`src/rtl/imem_loader_fetch.sv`:
```
// Instruction memory with a streaming program-load port and a 1-cycle fetch port.
// Optional per-word parity protection is enabled by defining IMEM_PARITY_EN.
module imem_loader_fetch #(
  parameter int unsigned INSTR_WIDTH = 36,
  parameter int unsigned ADDR_WIDTH  = 6
) (
  input  logic                   clk,
  input  logic                   rst_n,
  input  logic                   load_start,
  input  logic [ADDR_WIDTH-1:0]  load_base,
  input  logic                   load_valid,
  input  logic [INSTR_WIDTH-1:0] load_data,
  input  logic                   load_last,
  output logic                   load_ready,
  input  logic                   parity_inject,
  output logic [ADDR_WIDTH:0]    load_count,
  output logic                   busy,
  input  logic                   fetch_req,
  input  logic [ADDR_WIDTH-1:0]  fetch_addr,
  output logic                   fetch_ready,
  output logic                   fetch_valid,
  output logic [INSTR_WIDTH-1:0] fetch_instr,
  output logic                   fetch_err
);

  localparam int unsigned DEPTH = 2 ** ADDR_WIDTH;
  localparam int unsigned CNT_W = ADDR_WIDTH + 1;
`ifdef IMEM_PARITY_EN
  localparam int unsigned MEM_W = INSTR_WIDTH + 1;
`else
  localparam int unsigned MEM_W = INSTR_WIDTH;
`endif

  typedef enum logic [1:0] {
    S_IDLE = 2'd0,
    S_LOAD = 2'd1,
    S_RUN  = 2'd2
  } state_t;

  state_t                state;
  logic [ADDR_WIDTH-1:0] ptr;
  logic [MEM_W-1:0]      mem [DEPTH];
  logic [MEM_W-1:0]      wr_word;
  logic [MEM_W-1:0]      rd_word;
  logic                  rd_err;
  logic                  load_fire;
  logic                  fetch_fire;

  // A beat offered in a load_start cycle is dropped: the restart wins.
  assign load_ready = (state == S_LOAD) && !load_start;
  assign load_fire  = load_valid && load_ready;
  assign fetch_fire = fetch_req && (state == S_RUN);
  assign rd_word    = mem[fetch_addr];

`ifdef IMEM_PARITY_EN
  // Extra bit holds even parity of the data, optionally flipped for error injection.
  assign wr_word = {(^load_data) ^ parity_inject, load_data};
  assign rd_err  = ^rd_word;
`else
  logic unused_parity_inject;
  assign unused_parity_inject = parity_inject;
  assign wr_word = load_data;
  assign rd_err  = 1'b0;
`endif

  // Controller: IDLE -> LOAD on load_start, LOAD -> RUN on the last accepted beat.
  always_ff @(posedge clk or negedge rst_n) begin
    if (!rst_n) begin
      state       <= S_IDLE;
      ptr         <= '0;
      load_count  <= '0;
      busy        <= 1'b0;
      fetch_ready <= 1'b0;
    end else begin
      if (load_start) begin
        state       <= S_LOAD;
        ptr         <= load_base;
        load_count  <= '0;
        busy        <= 1'b1;
        fetch_ready <= 1'b0;
      end else if (load_fire) begin
        ptr <= ptr + ADDR_WIDTH'(1);
        if (load_count != CNT_W'(DEPTH)) begin
          load_count <= load_count + CNT_W'(1);
        end
        if (load_last) begin
          state       <= S_RUN;
          busy        <= 1'b0;
          fetch_ready <= 1'b1;
        end
      end
    end
  end

  // Array has no reset so contents survive rst_n.
  always_ff @(posedge clk) begin
    if (load_fire) begin
      mem[ptr] <= wr_word;
    end
  end

  // Registered fetch response; instruction holds when no fetch is accepted.
  always_ff @(posedge clk or negedge rst_n) begin
    if (!rst_n) begin
      fetch_valid <= 1'b0;
      fetch_instr <= '0;
      fetch_err   <= 1'b0;
    end else begin
      fetch_valid <= fetch_fire;
      fetch_err   <= fetch_fire && rd_err;
      if (fetch_fire) begin
        fetch_instr <= rd_word[INSTR_WIDTH-1:0];
      end
    end
  end

endmodule

```
`config.mk`:
```
export PLATFORM = asap7
export DESIGN_NAME = imem_loader_fetch
export DESIGN_NICKNAME = d
export VERILOG_FILES = /design/src/rtl/imem_loader_fetch.sv
export SDC_FILE = /design/constraint.sdc
export NUM_CORES = 2
export LEC_CHECK = 0
export BUFFER_PORTS_ARGS = -buffer_cell BUFx2_ASAP7_75t_R
export CAP_MARGIN = 25
export CORE_ASPECT_RATIO = 0.5
export CORE_MARGIN = 2.5
export CORE_UTILIZATION = 32
export CORNER = BC
export DETAILED_ROUTE_END_ITERATION = 12
export GPL_ROUTABILITY_DRIVEN = 0
export PLACE_DENSITY = 0.48
export RECOVER_POWER = 50
export SYNTH_ARGS = -nofsm -noshare
export SYNTH_HDL_FRONTEND = slang
export SYNTH_SLANG_ARGS = --single-unit
```
`constraint.sdc`:
```
# times in ps, capacitances in fF
create_clock -name clk -period 400 [get_ports clk]
set_input_delay 120 -clock clk [delete_from_list [all_inputs] [get_ports clk]]
set_output_delay 120 -clock clk [all_outputs]
set_load 2 [all_outputs]
```
==> impl_results.md <==
* # IOs at between 100 and 150
* Fin area at between 0.0015 and 0.002 sq mm
* Crit path arrival time at 427 ps
* Vias in the first global route at 92.11k
* Clock transition at path regs at 21 ps
* Slew Limit Fails at 0
* Outcome: finished clean
* Buffers on Ports at 100
* RSZ-0062 raised after global routing: false
* Final Net Count at 12.64k
* Slew headroom at 0.05878
* Netlist Area Pre-Place at around 0.0016 sq mm
* Critical path required time at around 480 ps
* Initial cell density of the core at 0.3217
* Leakage at 1063 nW
* # DRC at 0
* Full die area at 0.005698 sq mm
* Post-CTS resize count at 0
* Placed insts at 13.11k
* Area grow syn2layout at 5.796%
* Finished Layout Cells at 13.33k
* Via count at 111.2k
* Synth Flop Type: DFFHQNx1
* Crit path launch type: register
* Most common cell in the netlist: AO21x1
* Yosys warns at 1
* Crit. End Element: register
* Crit Path Max Fanout at 31
* Global-route wire length before repair at 64880 um
* R2r setup slk at 58 ps
* Placeable Area at 0.004901 sq mm
* FP Rows at approximately 180
* Total GRT Usage at 0.09566
* Number of distinct library cells after synthesis at 33
* Pwr dens at 17800 mW/mm^2
* Setup-failing EPs final at 0
* Postcts setup bufs at 0
* Cell taking the most area after synthesis: DFFHQNx1
* Worst Clk Skew at roughly 17 ps
* Total gr overflow at 0
* Post-CTS Hold Buffers at 0
* Clock Sinks at ~2.4k
* Largest net degree at the start of global routing at 65
* Worst Hold Class: input pin to asynchronous set/reset pin
* Final Hold Vio Count at 0
* Post-DP HPWL at 32520 um
* Post-synth ARST share at 0.02207
* Final WL at 47460 um
* Die X-Extent at 104.3 um
* Min Tclk post-route at 342.3 ps
* DP Area at roughly 0.0016 sq mm
* CP Class: register to register
* Clock latency on the worst-skew pair at 104 ps
* Die height at 54.64 um
* Fill cells at about 23k
* CTS H-tree depth at 3
* Top-area cell type share of the netlist area at 0.4260
* Achievable Freq at 2921 MHz
* Ant. Diodes at 0
* CTS tree: done
* Number of CTS-inserted buffers at 118
* Synth top area cells: DFFHQNx1, AO21x1, NOR2x1, OA211x2, NAND2x1
* Yosys reg bits at 2356
* Root Buffer: BUFx24
* Syn avg cell area at 0.1243 sq um
* First drt pass iteration count at 5
* Top cells by count, synth: AO21x1, NOR2x1, DFFHQNx1
* Drt initial violations at 2901
* CTS Buffer Depth at 3
* Post-Syn Instances at ~13k
* Peak supply drop at 8.639 mV
* Worst slew pin tran at approximately 300 ps
* Maxcap violations at 0
* Vias/cell at 8.344
* Share of post-route cells with drive strength above 1 at 0.2144
* Post-synthesis sequential area ratio at 0.4385
* Period utilization at 0.8558
* Routed wire per std cell at 3.560 um
* ANT nets after route at 0
## report_power, final
group / internal (mW) / total, mW / switching (mW)
Clock: 5.07 / 8.48 / 3.41
Combinational: 3.94 / 6.61 / 2.67
Sequential: 12.9 / 14.6 / 1.71
## path summary, 6_finish.rpt
path,from,to,cells past startpoint
min in group clk,load_last,fetch_ready,3
worst max register to register,fetch_ready,mem[4][8],8
worst max-delay path,fetch_ready,mem[4][8],8
max in group asynchronous,rst_n,fetch_instr[26],2
worst min register to register,load_count[5],load_count[5],1
worst min-delay path,rst_n,fetch_instr[1],1
## metrics by stage
stage | power, mW | setup slack (ps) | hold WS [ps] | TNS [ps] | utilization
2_1_floorplan | 20.73 | 67.91 | 38.04 | 0 | -
3_3_place_gp | 21.50 | -1.284 | 39.36 | -3.096 | 0.3284
3_5_place_dp | 21.52 | -1.115 | 40.54 | -1.115 | 0.3284
4_1_cts | 29.81 | 44.63 | 1.791 | 0 | 0.3429
5_1_grt | 30.47 | 43.10 | 22.40 | 0 | 0.3404
6_report | 29.70 | 57.66 | 31.95 | 0 | 0.3404
## critical path: stages (launching register included)
cell         delay, ps
DFFASRHQNx1         54
AND4x1              33
BUFx2               25
AND4x1              29
BUFx2               31
AND2x2              24
BUFx2               59
NOR2x1              19
AO21x1              19
## layout by cell type (no fill, tap or decap), types with 2 or more instances in the layout
master,count
AO21x1,2484
NOR2x1,2304
DFFHQNx1,2304
OA211x2,1099
NAND2x1,1055
INVx1,1039
BUFx2,415
BUFx3,343
OR3x1,318
BUFx6f,216
OA21x2,154
BUFx24,136
AND2x2,135
AND3x1,134
OR2x2,97
OR4x1,95
DFFASRHQNx1,52
TIEHIx1,52
OAI21x1,31
AO33x2,31
INVx3,27
AOI211x1,23
AOI21x1,23
BUFx12,20
OR5x1,17
NOR3x1,13
AND4x1,12
BUFx4f,12
INVx5,10
INVx6,6
AO32x1,6
BUFx8,6
INVx2,2
AND5x1,2
OA33x2,2
AO221x1,2
CKINVDCx12,2
INVx4,2
## state kept, by name, indices dropped and copies added, names as in the netlist
name	flops
fetch_instr	36
mem	2304
fetch_ready	1
state	1
load_count	7
fetch_valid	1
ptr	6
## area by class of cell
| class | instances | area, sq um | share of cell area |
|---|---|---|---|
| Multi-Input combinational cell | 8040 | 746.6 | 0.4475 |
| Inverter | 1045 | 45.97 | 0.02755 |
| Timing Repair Buffer | 970 | 92.13 | 0.05522 |
| Tap cell | 643 | 18.75 | 0.01124 |
| Sequential cell | 2356 | 691.6 | 0.4145 |
| Clock inverter | 45 | 4.797 | 0.002875 |
| Tie cell | 53 | 2.318 | 0.001389 |
| Clock buffer | 178 | 66.22 | 0.03969 |
## layer usage
layer | up-vias | GRT usage | wire, um
M7 | - | 0 | 0
M6 | 0 | 0 | 0
M5 | 0 | 0.01212 | 910
M4 | 382 | 0.02174 | 3737
M3 | 4936 | 0.1898 | 22050
M2 | 64460 | 0.2401 | 20760
M1 | 41440 | - | -
## logic make-up (layout without fill, tap and decap cells)
family,Yosys count,after routing,share of synthesized area
compound gates,3856,3856,0.2394
buf+inv,2292,2238,0.08800
other cells,2,53,0.00005547
simple gates,4184,4184,0.2340
flops,2356,2356,0.4385
Power figures use the tool's default switching activity.
